<file path="src/rtl/btn_pkg.sv">
// Shared definitions for the push-button conditioning path.
// The state encoding is fixed so the control side can decode it if exposed later.
package btn_pkg;

  typedef enum logic [1:0] {
    IDLE   = 2'd0,
    ARM    = 2'd1,
    HELD   = 2'd2,
    DISARM = 2'd3
  } btn_state_t;

endpackage

</file>
<file path="src/rtl/debounce_fsm.sv">
// Per-button debounce FSM: accepts a press/release after DEBOUNCE_MS stable ticks
// and emits one-cycle press, release and long-hold strobes.
module debounce_fsm
  import btn_pkg::*;
#(
  parameter int DEBOUNCE_MS = 20,
  parameter int LONG_MS     = 1000
) (
  input  logic Clk,
  input  logic reset_n,
  input  logic s,
  input  logic tick,
  output logic pressed,
  output logic press_pulse,
  output logic release_pulse,
  output logic long_pulse
);

  localparam int DW = $clog2(DEBOUNCE_MS + 1);
  localparam int HW = $clog2(LONG_MS + 1);

  localparam logic [DW-1:0] DEB_LAST  = DW'(DEBOUNCE_MS - 1);
  localparam logic [DW-1:0] DEB_ONE   = DW'(1);
  localparam logic [HW-1:0] HOLD_LAST = HW'(LONG_MS - 1);
  localparam logic [HW-1:0] HOLD_MAX  = HW'(LONG_MS);
  localparam logic [HW-1:0] HOLD_ONE  = HW'(1);

  btn_state_t    state;
  logic [DW-1:0] deb_cnt;
  logic [HW-1:0] hold_cnt;
  logic          long_done;

  always_ff @(posedge Clk or negedge reset_n) begin
    if (!reset_n) begin
      state         <= IDLE;
      deb_cnt       <= '0;
      hold_cnt      <= '0;
      long_done     <= 1'b0;
      pressed       <= 1'b0;
      press_pulse   <= 1'b0;
      release_pulse <= 1'b0;
      long_pulse    <= 1'b0;
    end else begin
      press_pulse   <= 1'b0;
      release_pulse <= 1'b0;
      long_pulse    <= 1'b0;
      case (state)
        IDLE: begin
          pressed <= 1'b0;
          if (!s) begin
            state   <= ARM;
            deb_cnt <= '0;
          end
        end
        ARM: begin
          // A bounce back to released wins over a coincident tick.
          if (s) begin
            state <= IDLE;
          end else if (tick) begin
            if (deb_cnt == DEB_LAST) begin
              state       <= HELD;
              hold_cnt    <= '0;
              long_done   <= 1'b0;
              pressed     <= 1'b1;
              press_pulse <= 1'b1;
            end else begin
              deb_cnt <= deb_cnt + DEB_ONE;
            end
          end
        end
        HELD: begin
          pressed <= 1'b1;
          if (tick) begin
            if (hold_cnt != HOLD_MAX) hold_cnt <= hold_cnt + HOLD_ONE;
            if (hold_cnt == HOLD_LAST && !long_done) begin
              long_pulse <= 1'b1;
              long_done  <= 1'b1;
            end
          end
          if (s) begin
            state   <= DISARM;
            deb_cnt <= '0;
          end
        end
        DISARM: begin
          // hold_cnt and long_done survive a release glitch.
          if (!s) begin
            state <= HELD;
          end else if (tick) begin
            if (deb_cnt == DEB_LAST) begin
              state         <= IDLE;
              pressed       <= 1'b0;
              release_pulse <= 1'b1;
            end else begin
              deb_cnt <= deb_cnt + DEB_ONE;
            end
          end
        end
      endcase
    end
  end

endmodule

</file>
<file path="src/rtl/button_conditioner.sv">
// Input stage for raw active-low board buttons: 2-flop synchronisers, a shared
// millisecond prescaler and one debounce FSM per button.
module button_conditioner
  import btn_pkg::*;
#(
  parameter int N_BTN       = 2,
  parameter int TICK_DIV    = 50000,
  parameter int DEBOUNCE_MS = 20,
  parameter int LONG_MS     = 1000
) (
  input  logic             Clk,
  input  logic             reset_n,
  input  logic [N_BTN-1:0] button,
  output logic [N_BTN-1:0] pressed,
  output logic [N_BTN-1:0] press_pulse,
  output logic [N_BTN-1:0] release_pulse,
  output logic [N_BTN-1:0] long_pulse
);

  localparam int PW = $clog2(TICK_DIV);

  localparam logic [PW-1:0] PRESC_LAST = PW'(TICK_DIV - 1);
  localparam logic [PW-1:0] PRESC_ONE  = PW'(1);

  logic [N_BTN-1:0] sync1;
  logic [N_BTN-1:0] sync2;
  logic [PW-1:0]    presc;
  logic             tick;

  // Synchronisers reset to the released level so no false press follows reset.
  always_ff @(posedge Clk or negedge reset_n) begin
    if (!reset_n) begin
      sync1 <= '1;
      sync2 <= '1;
    end else begin
      sync1 <= button;
      sync2 <= sync1;
    end
  end

  always_ff @(posedge Clk or negedge reset_n) begin
    if (!reset_n) begin
      presc <= '0;
    end else if (tick) begin
      presc <= '0;
    end else begin
      presc <= presc + PRESC_ONE;
    end
  end

  assign tick = (presc == PRESC_LAST);

  generate
    for (genvar gi = 0; gi < N_BTN; gi++) begin : g_btn
      debounce_fsm #(
        .DEBOUNCE_MS(DEBOUNCE_MS),
        .LONG_MS    (LONG_MS)
      ) u_fsm (
        .Clk          (Clk),
        .reset_n      (reset_n),
        .s            (sync2[gi]),
        .tick         (tick),
        .pressed      (pressed[gi]),
        .press_pulse  (press_pulse[gi]),
        .release_pulse(release_pulse[gi]),
        .long_pulse   (long_pulse[gi])
      );
    end
  endgenerate

endmodule

</file>
<file path="config.mk">
export PLATFORM = asap7
export DESIGN_NAME = button_conditioner
export DESIGN_NICKNAME = d
export VERILOG_FILES = /design/src/rtl/btn_pkg.sv /design/src/rtl/debounce_fsm.sv /design/src/rtl/button_conditioner.sv
export SDC_FILE = /design/constraint.sdc
export NUM_CORES = 1
export LEC_CHECK = 0
export BUFFER_PORTS_ARGS = -buffer_cell BUFx2_ASAP7_75t_R
export CORE_MARGIN = 1
export CORE_UTILIZATION = 40
export CORNER = BC
export DETAILED_ROUTE_END_ITERATION = 10
export GPL_TIMING_DRIVEN = 0
export PLACE_DENSITY = 0.59
export SYNTH_ARGS = -nofsm -noshare
export SYNTH_HDL_FRONTEND = slang
export SYNTH_SLANG_ARGS = --single-unit
</file>
<file path="constraint.sdc">
# times in ps, capacitances in fF
create_clock -name Clk -period 215 [get_ports Clk]
set_input_delay 43 -clock Clk [delete_from_list [all_inputs] [get_ports Clk]]
set_output_delay 43 -clock Clk [all_outputs]
set_load 0.5 [all_outputs]
</file>
# Word-level counts from Yosys, hierarchy flattened
# Index checks and enable logic that the tools add are counted.
op_classes:
  add_sub_neg: 5
  n_eq_ne: 43
  muxes: 85
  n_reduce_logical: 18
ops:
  columns: ["op", "count"]
  rows:
  - ["$mux W10", 10]
  - ["$mux W5", 12]
  - ["$reduce_and A6 Y1", 8]
  - ["$pmux W10 S2", 2]
  - ["$pmux W5 S4", 2]
  - ["$mux W1", 36]
  - ["$mux W2", 16]
  - ["$ne A2 B1 Y1 const B", 14]
  - ["$ne A3 B2 Y1 const B", 8]
  - ["$add A10 B1 Y10 const B", 2]
  - ["$eq A10 B10 Y1 const B", 2]
  - ["$ne A10 B10 Y1 const B", 2]
  - ["$add A16 B1 Y16 const B", 1]
  - ["$eq A16 B16 Y1 const B", 1]
  - ["$mux W16", 1]
  - ["$ne A2 B2 Y1 const B", 8]
  - ["$pmux W2 S4", 2]
  - ["$add A5 B1 Y5 const B", 2]
  - ["$eq A5 B5 Y1 const B", 2]
  - ["$eq A2 B2 Y1 const B", 4]
  - ["$pmux W1 S4", 2]
  - ["$reduce_and A4 Y1", 2]
  - ["$eq A2 B1 Y1 const B", 2]
  - ["$logic_not A2 Y1", 2]
  - ["other kinds (4)", 8]
word_totals:
  regBits: 64
  in_bits: 4
  output_inout_bits: 8
  word_cells: 170

# Logic depth before layout (Yosys ltp)
# Gate-level depths: netlist of run 1.
logic_depth:
  depth_word: 5
  ltp_mapped: 7
  ltp_nobuf: 6

# By module
# From an unflattened synthesis of run 1, not the netlist that was laid out.
hier_totals:
  cells_unflattened: 342
  hier_area_um2: 50.170
modules_own_cells:
  columns: ["mod", "n_inst", "cells_per_inst", "area_each_um2", "seq_area_each_um2"]
  rows:
  - ["debounce_fsm (g_btn[1].u_fsm)", 1, 131, 18.750, 8.340]
  - ["debounce_fsm (g_btn[0].u_fsm)", 1, 136, 18.677, 8.340]
  - ["button_conditioner", 1, 75, 12.743, 7.582]

# Worst setup path after synthesis of run 1
# Ideal clock, no wire load.
synth_path:
  kind: "register -> register"
  start: "reg presc[0]"
  end: "reg presc[15]"
  setup_time_ps: 14.6
  arrival_time_ps: 224.5
  t_required_ps: 200.4
  setup_slack_ps: -24.1
  path_stages_with_launch: 7
  path_buffers: 0
  synth_period_minus_slack_ps: 239.1
  path_cell_list: "DFFASRHQNx1 -> OR4x2 -> OR4x2 -> OR5x1 -> OR3x2 -> XNOR2x1 -> AND2x4"
synth_between:
  elab_chain_len: 2
  elab_cells_between_ends: 3
  classes_between: "add/sub (1); eq/ne (1); mux (1)"
synth_lines:
  columns: ["element", "line", "rtl"]
  rows:
  - ["start: declaration", "button_conditioner.sv:27", "logic [PW-1:0] presc;"]
  - ["start signal: assignment", "button_conditioner.sv:47", "presc <= presc + PRESC_ONE;"]
  - ["$add A16 B1 Y16 / $eq A16 B16 Y1 (equally long branches)", "button_conditioner.sv:47, button_conditioner.sv:51", null]
  - ["$mux W16 (*)", "button_conditioner.sv:44", "end else if (tick) begin"]
# Every way passes the cells marked *; elsewhere a longest branch is shown, timed or not.
# A chain may end at the register's enable or synchronous reset.

# Worst setup path after layout of run 1
layout_path:
  start: "reg presc[2]"
  end: "reg presc[15]"
# Same word-level chain as after synthesis.

==> results.cfg, run 1 <==
[setup_path]
critical_path.endpoint_type = register
cpMostUsedCell = OR4x2
slowest_stage = DFFASRHQNx1
cp_max_fo = 4
slowest_delay_ps = 46
worstSetupPathType = register to register
cp-startpoint = presc[2]$_DFF_PN0_
crit_path_start_kind = register
cp_cell_sequence = OR4x2, OR4x2, OR5x1, OR3x2, XNOR2x1, AND2x4
critical_path_arrival_ps = 249
critPathTopFamily = simple AND/OR/NAND/NOR gates
critPathBufInv = 0
critPathRequiredTime_ps = 250
r2r_start = presc[2]$_DFF_PN0_

[sta]
fin_setup_tns_ps = 0
fmax_ghz = 4.66
drv_slew = 0
worst_pin_slew_ps = 224
setup-violations-final = 0
finalCritPeriodShare_pct = 99.8
clock_skew_ps = 2.85
whs_ps = 6.02
hold_viol_final = 0
setup_ws_ps = 0.473
min_period_ps = 215
relSlewSlack_pct = 29.9
rsz0062_at_grt = yes

[clocking]
clkLatencyLatePin_ps = 47
cts_buffers = 9
clk_pin_slew_ps = 15
htreeDepth = 3
clock_path_buffers = 2
cts_tree = done
clock_sinks = 64
cts_root_buffer = BUFx4

[floorplan]
dieArea_um2 = 178
rows = 41
die_h_um = 13.3
core_area_um2 = 125
num_io_pins = 12
start_util_pct = 41.2
die_w_um = 13.3

[synth]
synth_area_leader_cell = DFFASRHQNx1
yosys.cell_types.count = 35
syn_inst = 354
synth-async-reset-ratio_pct = 100
syn_area_per_cell_um2 = 0.145
synth_top_area_share_pct = 47.2
ys_warn_count = 1
ys_top_cells_by_area = DFFASRHQNx1 47%, INVx1 4.0%, OR3x1 3.7%
synthTopCellsByCount = 64 x DFFASRHQNx1, 47 x INVx1, 22 x OR3x1
synthFlopType = DFFASRHQNx1
synth.most_common_cell = DFFASRHQNx1
ys_ff_latch = 64
seq_area_frac_synth_pct = 47.2
syn_area_um2 = 51.5

[drt]
dr.pass1.iters = 4
wl_per_cell_um = 1.59
drc = 0
via_count = 3606
wirelength_um = 908
drtIter0Drc = 84
ant_nets = 0
viasPerCell = 6.33

[layout]
insertedDiodeCount = 0
drive_gt1_share_pct = 34.6
fin_area_um2 = 64.8
n_fill_cell = 653
nets = 487
multi_input_area_um2 = 25.0
syn2layout_area_growth_pct = 26.0
seq_area_um2 = 24.3
fin_cells = 570

[grt]
overflow = 0
track_usage_pct = 6.67
grt_max_degree = 65
first_global_vias = 3325
grt_pass1_wl_um = 1530

[pwr]
p_leak_nw = 36.7
power_density_nw_per_um2 = 10500
vdd_drop_max_mv = 5.49

[flow_run]
cap_violations = 0

[place]
globalplace.congestion = 0.499
dpl.cell_count = 510
io_buffers = 11
dp_slack_ps = -29.5
dp_hpwl_um = 589
post_dp_cell_area_um2 = 57.6

[status]
status = finished, final reports clean

[hold_path]
hp-start = button[1]
hold_path.class = input pin to register
## worst register-to-register path, stage by stage (launching register included)
cell	delay, ps
DFFASRHQNx1	46
OR4x2	34
OR4x2	33
OR5x1	34
OR3x2	29
XNOR2x1	11
AND2x4	15
## worst paths after layout
path / endpoint / slack [ps] / cells after the start
worst min register to register: sync2[1]$_DFF_PN1_ / 31 / 1
max in group asynchronous: sync2[1]$_DFF_PN1_ / 88 / 1
worst min-delay path: sync1[1]$_DFF_PN1_ / 6 / 2
worst max register to register: presc[15]$_DFF_PN0_ / 0.5 / 6
min in group asynchronous: presc[10]$_DFF_PN0_ / 36 / 1
worst max-delay path: presc[15]$_DFF_PN0_ / 0.5 / 6
## through the flow
step                      utilization, %  power (W)
final                               51.9   0.000679
after global routing                51.9   0.000704
after CTS                           51.4   0.000684
after detailed placement            46.1   0.000302
after global placement              46.1   0.000302
after floorplan                        -   0.000291
## power breakdown
| group | leakage (nW) | total, W | switching [W] | internal (W) |
|---|---|---|---|---|
| Combinational | 28.5 | 0.0000337 | 0.0000275 | 0.00000625 |
| Clock | 1.61 | 0.000383 | 0.000161 | 0.000222 |
| Sequential | 6.58 | 0.000262 | 0.00000188 | 0.000261 |
## placed cells by master (no fill, tap or decap), drive strengths merged
cell type / n
TIEHI: 64
DFFASRHQN: 64
NAND2: 17
AND2: 19
INV: 48
OR4: 10
AO22: 1
OA21: 8
OR5: 6
BUF: 88
OAI21: 16
OR2: 7
AND3: 16
AND5: 9
AOI22: 2
OR3: 26
NAND3: 2
AOI21: 8
NOR2: 16
NOR3: 2
XOR2: 8
AO21: 15
OA211: 9
AOI211: 1
AND4: 14
OAI22: 1
XNOR2: 11
## registers in the layout, summed over array words and instances (netlist names)
name	count
g_btn.u_fsm.long_done	2
g_btn.u_fsm.state	4
sync2	2
g_btn.u_fsm.deb_cnt	10
presc	16
sync1	2
g_btn.u_fsm.hold_cnt	20
g_btn.u_fsm.press_pulse	2
g_btn.u_fsm.pressed	2
g_btn.u_fsm.long_pulse	2
g_btn.u_fsm.release_pulse	2
## layout make-up
cell class                 instances  share of cell area, %
tie                               64                   4.32
timing repair buffer              56                   7.49
tap                               82                   3.69
buffer                            17                   2.25
multi-input combinational        224                   38.5
clock inverter                     1                  0.112
inverter                          47                   3.22
sequential                        64                   37.4
clock buffer                      15                   2.97
## per-layer routing
layer	GRT usage (%)	vias up	wire length (um)	share of wire (%)
M4	1.63	19	46	5.1
M5	2.71	0	24	2.6
M2	16.2	2055	402	44
M7	0	-	0	0
M1	-	1402	-	-
M6	0	0	0	0
M3	12.4	130	435	48
## kinds of logic (layout without fill, tap and decap cells)
kind of cell	Yosys count	after routing	share of synthesized area (%)
other cells	1	64	0.0850
flops	64	64	47.2
simple gates	144	144	27.0
buf+inv	65	136	6.72
xor+xnor	19	19	5.95
compound gates	61	61	13.1
## what timing repair did
action,in CTS,in global routing
pin swaps,15,10
endpoints found under the setup margin,28,12
gates cloned,2,0
gates resized for setup,12,4
hold buffers,2,0
setup buffers,34,7
endpoints found under the hold margin,2,0
No activity file was read; power rests on OpenSTA's default activity.
==> run 2: changes to the inputs <==
- CORE_ASPECT_RATIO: not set -> 1.5
- CTS_BUF_LIST: not set -> BUFx4_ASAP7_75t_R
- GPL_ROUTABILITY_DRIVEN: not set -> 0
==> run 2 against run 1 <==
Net effect: cell count increased by 2.8%; total power decreased by 13%; the flow now finishes with violations (setup timing); via count decreased by 0.17%; final area decreased by 0.81%; clock power decreased by 23%; non-clock buffer count decreased by 4; flip-flop and latch count unchanged; global-route usage increased by 0.40 points; register-to-register slack got worse by 7 ps; combinational power about the same.
==> results.cfg, run 2 (same netlist as run 1, synthesis figures left out) <==
[status]
status = complete, but fails checks
violations = setup timing

[sta]
clock_skew_ps = 3.46
hold_viol_final = 0
whs_ps = 5.95
setup-violations-final = 6
setup_ws_ps = -6.26
rsz0062_at_grt = yes
min_period_ps = 221
drv_slew = 0
fmax_ghz = 4.52
relSlewSlack_pct = 31.1
finalCritPeriodShare_pct = 103
worst_pin_slew_ps = 220

[floorplan]
start_util_pct = 40.5
die_h_um = 15.9
rows = 51
core_area_um2 = 127
dieArea_um2 = 179
die_w_um = 11.3
num_io_pins = 12

[flow_run]
cap_violations = 0

[hold_path]
worst_hold_path.num_cells = 2
hold_path.class = input pin to register

[layout]
layout_common_cells = 64 x DFFASRHQNx1, 64 x TIEHIx1, 46 x INVx1, 37 x BUFx3, 28 x BUFx2
nets = 483
insertedDiodeCount = 0
largest_register_ffs = 20
largest_registers = g_btn.u_fsm.hold_cnt (20), presc (16), g_btn.u_fsm.deb_cnt (10)
drive_gt1_share_pct = 33.9
syn2layout_area_growth_pct = 25.0
max_flop_register = g_btn.u_fsm.hold_cnt

[setup_path]
critPathRequiredTime_ps = 247
critical_path.endpoint_type = register
worstSetupPathType = register to register
reg2reg_depth = 7
cp_max_fo = 5
critical_path_arrival_ps = 254
crit_path_start_kind = register

[grt]
track_usage_pct = 7.07
first_global_vias = 3516
overflow = 0
grt_max_degree = 65
grt_pass1_wl_um = 1620

[place]
dp_slack_ps = -30.6
dp_hpwl_um = 628
io_buffers = 11

[drt]
ant_nets = 0
wl_m4_um = 34
dr_wl_m3_um = 561
drc = 0
wirelength_um = 962
wl_per_cell_um = 1.64
dr.pass1.iters = 3
viasPerCell = 6.14
via_count = 3600
wl_m2_um = 345
drtIter0Drc = 87

[clocking]
htreeDepth = 3
clkLatencyLatePin_ps = 47
clock_path_buffers = 2
cts_tree = done
cts_root_buffer = BUFx4
cts_buffers = 9
clock_sinks = 64
clk_pin_slew_ps = 16

[pwr]
vdd_drop_max_mv = 2.74
power_density_nw_per_um2 = 9160
p_leak_nw = 35.3
[run 2: final cells by class]
| cell class | instances | area, um2 |
|---|---|---|
| Buffer | 17 | 1.46 |
| Tap cell | 102 | 2.97 |
| Tie cell | 64 | 2.80 |
| Fill cell | 706 | 62.8 |
| Inverter | 47 | 2.07 |
| Clock inverter | 5 | 0.306 |
| Sequential cell | 64 | 24.3 |
| Multi-Input combinational cell | 224 | 24.9 |
| Timing Repair Buffer | 52 | 4.40 |
| Clock buffer | 11 | 1.12 |
[run 2: worst max-delay path: stages, from the launching register on]
cell,delay [ps]
DFFASRHQNx1,49
OR2x2,22
OR5x1,30
OA211x2,26
OR3x2,32
BUFx3,17
OR3x1,20
AOI21x1,9
[run 2: path summary, 6_finish.rpt]
check                                                           start                                      to  slack, ps
worst max-delay path            g_btn[0].u_fsm.deb_cnt[0]$_DFFE_PN0P_  g_btn[0].u_fsm.hold_cnt[7]$_DFFE_PN0P_         -6
worst min-delay path                                        button[0]                      sync1[0]$_DFF_PN1_          6
worst max register to register  g_btn[0].u_fsm.deb_cnt[0]$_DFFE_PN0P_  g_btn[0].u_fsm.hold_cnt[7]$_DFFE_PN0P_         -6
worst min register to register                     sync1[0]$_DFF_PN1_                      sync2[0]$_DFF_PN1_         30
max in group asynchronous                                     reset_n                      sync1[1]$_DFF_PN1_         89
min in group asynchronous                                     reset_n  g_btn[1].u_fsm.hold_cnt[1]$_DFFE_PN0P_         39
[run 2: timing repair]
item                                   4_1_cts  5_1_grt
setup buffers                               31        6
setup endpoints to repair                   29       24
endpoints found under the hold margin        2        0
pin swaps                                   18       21
gates cloned                                 1        1
gates resized for setup                     10        6
hold buffers                                 2        0
[run 2: where the power goes]
group	internal (W)	switching, W	total, W
registers	0.000260	0.00000184	0.000262
clock network	0.000130	0.000163	0.000293
logic	0.00000625	0.0000277	0.0000340
total	0.000396	0.000193	0.000589
[run 2: metal layers]
layer / global-route usage [%] / part of all wire [%]
M2: 13.8 / 36
M3: 16.3 / 58
M4: 1.49 / 3.5
M5: 2.42 / 2.2
M6: 0 / 0
M7: 0 / 0
[run 2: metrics by stage]
stage	power (W)	TNS, ps	instance area (um2)	std cells	utilization (%)
4_1_cts	0.000594	-40.7	63.4	580	49.8
5_1_grt	0.000611	-68.2	64.3	586	50.6
6_report	0.000589	-28.5	64.3	586	50.6
3_3_place_gp	0.000302	-286	58.2	530	45.7
3_5_place_dp	0.000303	-315	58.2	530	45.7
2_1_floorplan	0.000291	-38.2	54.4	417	-
==> run 3: changes to the inputs <==
- CORE_UTILIZATION: 40 -> 45
- CTS_BUF_LIST: BUFx4_ASAP7_75t_R -> not set
- PLACE_DENSITY: 0.59 -> 0.64
- SKIP_LAST_GASP: not set -> 1
==> run 3 against run 2 <==
Net effect: the run still ends with setup timing unresolved; worst hold slack better by 1.3 ps; fmax up 0.73%; via count down 0.53%; final area down 0.73%.
==> results.cfg, run 3 (same netlist as run 1, synthesis figures left out) <==
[layout]
fin_cells = 577
layout_common_cells = 64 x DFFASRHQNx1, 64 x TIEHIx1, 47 x INVx1, 35 x BUFx3, 32 x BUFx2
max_flop_register = g_btn.u_fsm.hold_cnt
drive_gt1_share_pct = 33.3
nets = 482
largest_registers = g_btn.u_fsm.hold_cnt (20), presc (16), g_btn.u_fsm.deb_cnt (10)
fin_area_um2 = 63.8
largest_register_ffs = 20
insertedDiodeCount = 0
syn2layout_area_growth_pct = 24.1

[setup_path]
critPathBufInv = 2
regToRegEndpoint = g_btn[0].u_fsm.hold_cnt[8]$_DFFE_PN0P_
slowest_stage = DFFASRHQNx1
reg2reg_depth = 8
r2r_start = g_btn[0].u_fsm.deb_cnt[0]$_DFFE_PN0P_
crit_path_start_kind = register
worstSetupPathType = register to register
rrSetupSlack_ps = -5
critical_path_arrival_ps = 251
critPathRequiredTime_ps = 247
critPathTopFamily = simple AND/OR/NAND/NOR gates
cp-startpoint = g_btn[0].u_fsm.deb_cnt[0]$_DFFE_PN0P_
cp_cell_sequence = BUFx3, NOR2x1, AND5x2, AOI21x1, OR3x2, BUFx6f, OAI21x1, AND3x1
critical_path.endpoint_type = register
cp_max_fo = 6
slowest_delay_ps = 47

[drt]
dr.pass1.iters = 4
wirelength_um = 951
wl_m2_um = 315
wl_per_cell_um = 1.65
viasPerCell = 6.21
drtIter0Drc = 47
drc = 0
via_count = 3581
ant_nets = 0
dr_wl_m3_um = 566
wl_m4_um = 44

[sta]
setup-violations-final = 5
hold_viol_final = 0
relSlewSlack_pct = 30.0
setup_ws_ps = -4.66
rsz0062_at_grt = yes
finalCritPeriodShare_pct = 102
fmax_ghz = 4.55
drv_slew = 0
worst_pin_slew_ps = 224
min_period_ps = 220
whs_ps = 7.29
clock_skew_ps = 3.25

[floorplan]
die_w_um = 10.7
core_area_um2 = 113
start_util_pct = 45.7
die_h_um = 15.1
rows = 48
dieArea_um2 = 162
num_io_pins = 12

[status]
status = complete, but fails checks
violations = setup timing

[grt]
grt_pass1_wl_um = 1560
first_global_vias = 3533
grt_max_degree = 65
track_usage_pct = 7.62
overflow = 0

[hold_path]
hold_path.class = input pin to register
hold_end = sync1[0]$_DFF_PN1_
hp-start = button[0]
worst_hold_path.num_cells = 2

[clocking]
cts_buffers = 9
clock_path_buffers = 2
clock_sinks = 64
htreeDepth = 3
clk_pin_slew_ps = 14
cts_tree = done
cts_root_buffer = BUFx4
clkLatencyLatePin_ps = 46

[pwr]
power_density_nw_per_um2 = 9650
vdd_drop_max_mv = 2.70
p_leak_nw = 35.1

[place]
post_dp_cell_area_um2 = 58.0
dpl.cell_count = 524
io_buffers = 11
dp_hpwl_um = 640

[flow_run]
cap_violations = 0
==> run 3: cell types whose count changed in the layout (fill, tap and decap cells not counted), sizes merged <==
cell  delta
INV      -5
BUF      +2
==> run 3: where the power goes <==
| part | switching [W] | internal (W) | leakage [nW] | total, W |
|---|---|---|---|---|
| logic | 0.0000279 | 0.00000624 | 27.3 | 0.0000341 |
| clock network | 0.000150 | 0.000169 | 1.20 | 0.000319 |
| registers | 0.00000177 | 0.000261 | 6.58 | 0.000263 |
==> run 3: cell type report <==
cell class              count  area [um2]
repair buffers             51        4.30
inverters                  47        2.06
well taps                  96        2.80
flip-flops and latches     64        24.3
tie cells                  64        2.80
fillers                   596        48.8
clock buffers              14        1.55
plain buffers              17        1.46
multi-input cells         224        24.6
==> run 3: stage by stage <==
| stage | worst slack, ps | TNS (ps) | util (%) | power [W] |
|---|---|---|---|---|
| finish | -4.66 | -17.0 | 56.7 | 0.000616 |
| global route | -9.91 | -43.7 | 56.7 | 0.000635 |
| CTS | -7.61 | -18.9 | 55.4 | 0.000618 |
| detailed placement | -29.4 | -299 | 51.5 | 0.000302 |
| global placement | -27.8 | -257 | 51.5 | 0.000302 |
| floorplan | -21.7 | -38.2 | - | 0.000291 |
==> run 3: how the worst max path moves through the flow <==
stage,to,slack [ps],cells after the start
after floorplan,presc[15]$_DFF_PN0_,-22,6
after global placement,presc[15]$_DFF_PN0_,-28,6
after detailed placement,presc[15]$_DFF_PN0_,-29,6
after CTS,presc[15]$_DFF_PN0_,-8,6
after global routing,g_btn[0].u_fsm.hold_cnt[4]$_DFFE_PN0P_,-10,8
final,g_btn[0].u_fsm.hold_cnt[8]$_DFFE_PN0P_,-5,8
==> run 3: what timing repair did <==
action                                  4_1_cts  5_1_grt
endpoints found under the hold margin         2        0
setup buffers                                24       12
pin swaps                                    10       16
hold buffers                                  2        0
endpoints found under the setup margin       29       17
gates cloned                                  1        1
gates resized for setup                       8        5
==> run 3: metal layers <==
metal,GRT usage (%),up-vias,share of wire (%)
M1,-,1391,-
M2,14.0,2037,33
M3,18.1,135,60
M4,1.46,18,4.6
M5,3.07,0,2.5
M6,0,0,0
M7,0,-,0
==> run 3: worst register-to-register path, stage by stage (launching register included) <==
cell         delay (ps)
DFFASRHQNx1          47
BUFx3                19
NOR2x1               15
AND5x2               34
AOI21x1              12
OR3x2                33
BUFx6f               19
OAI21x1              10
AND3x1               18
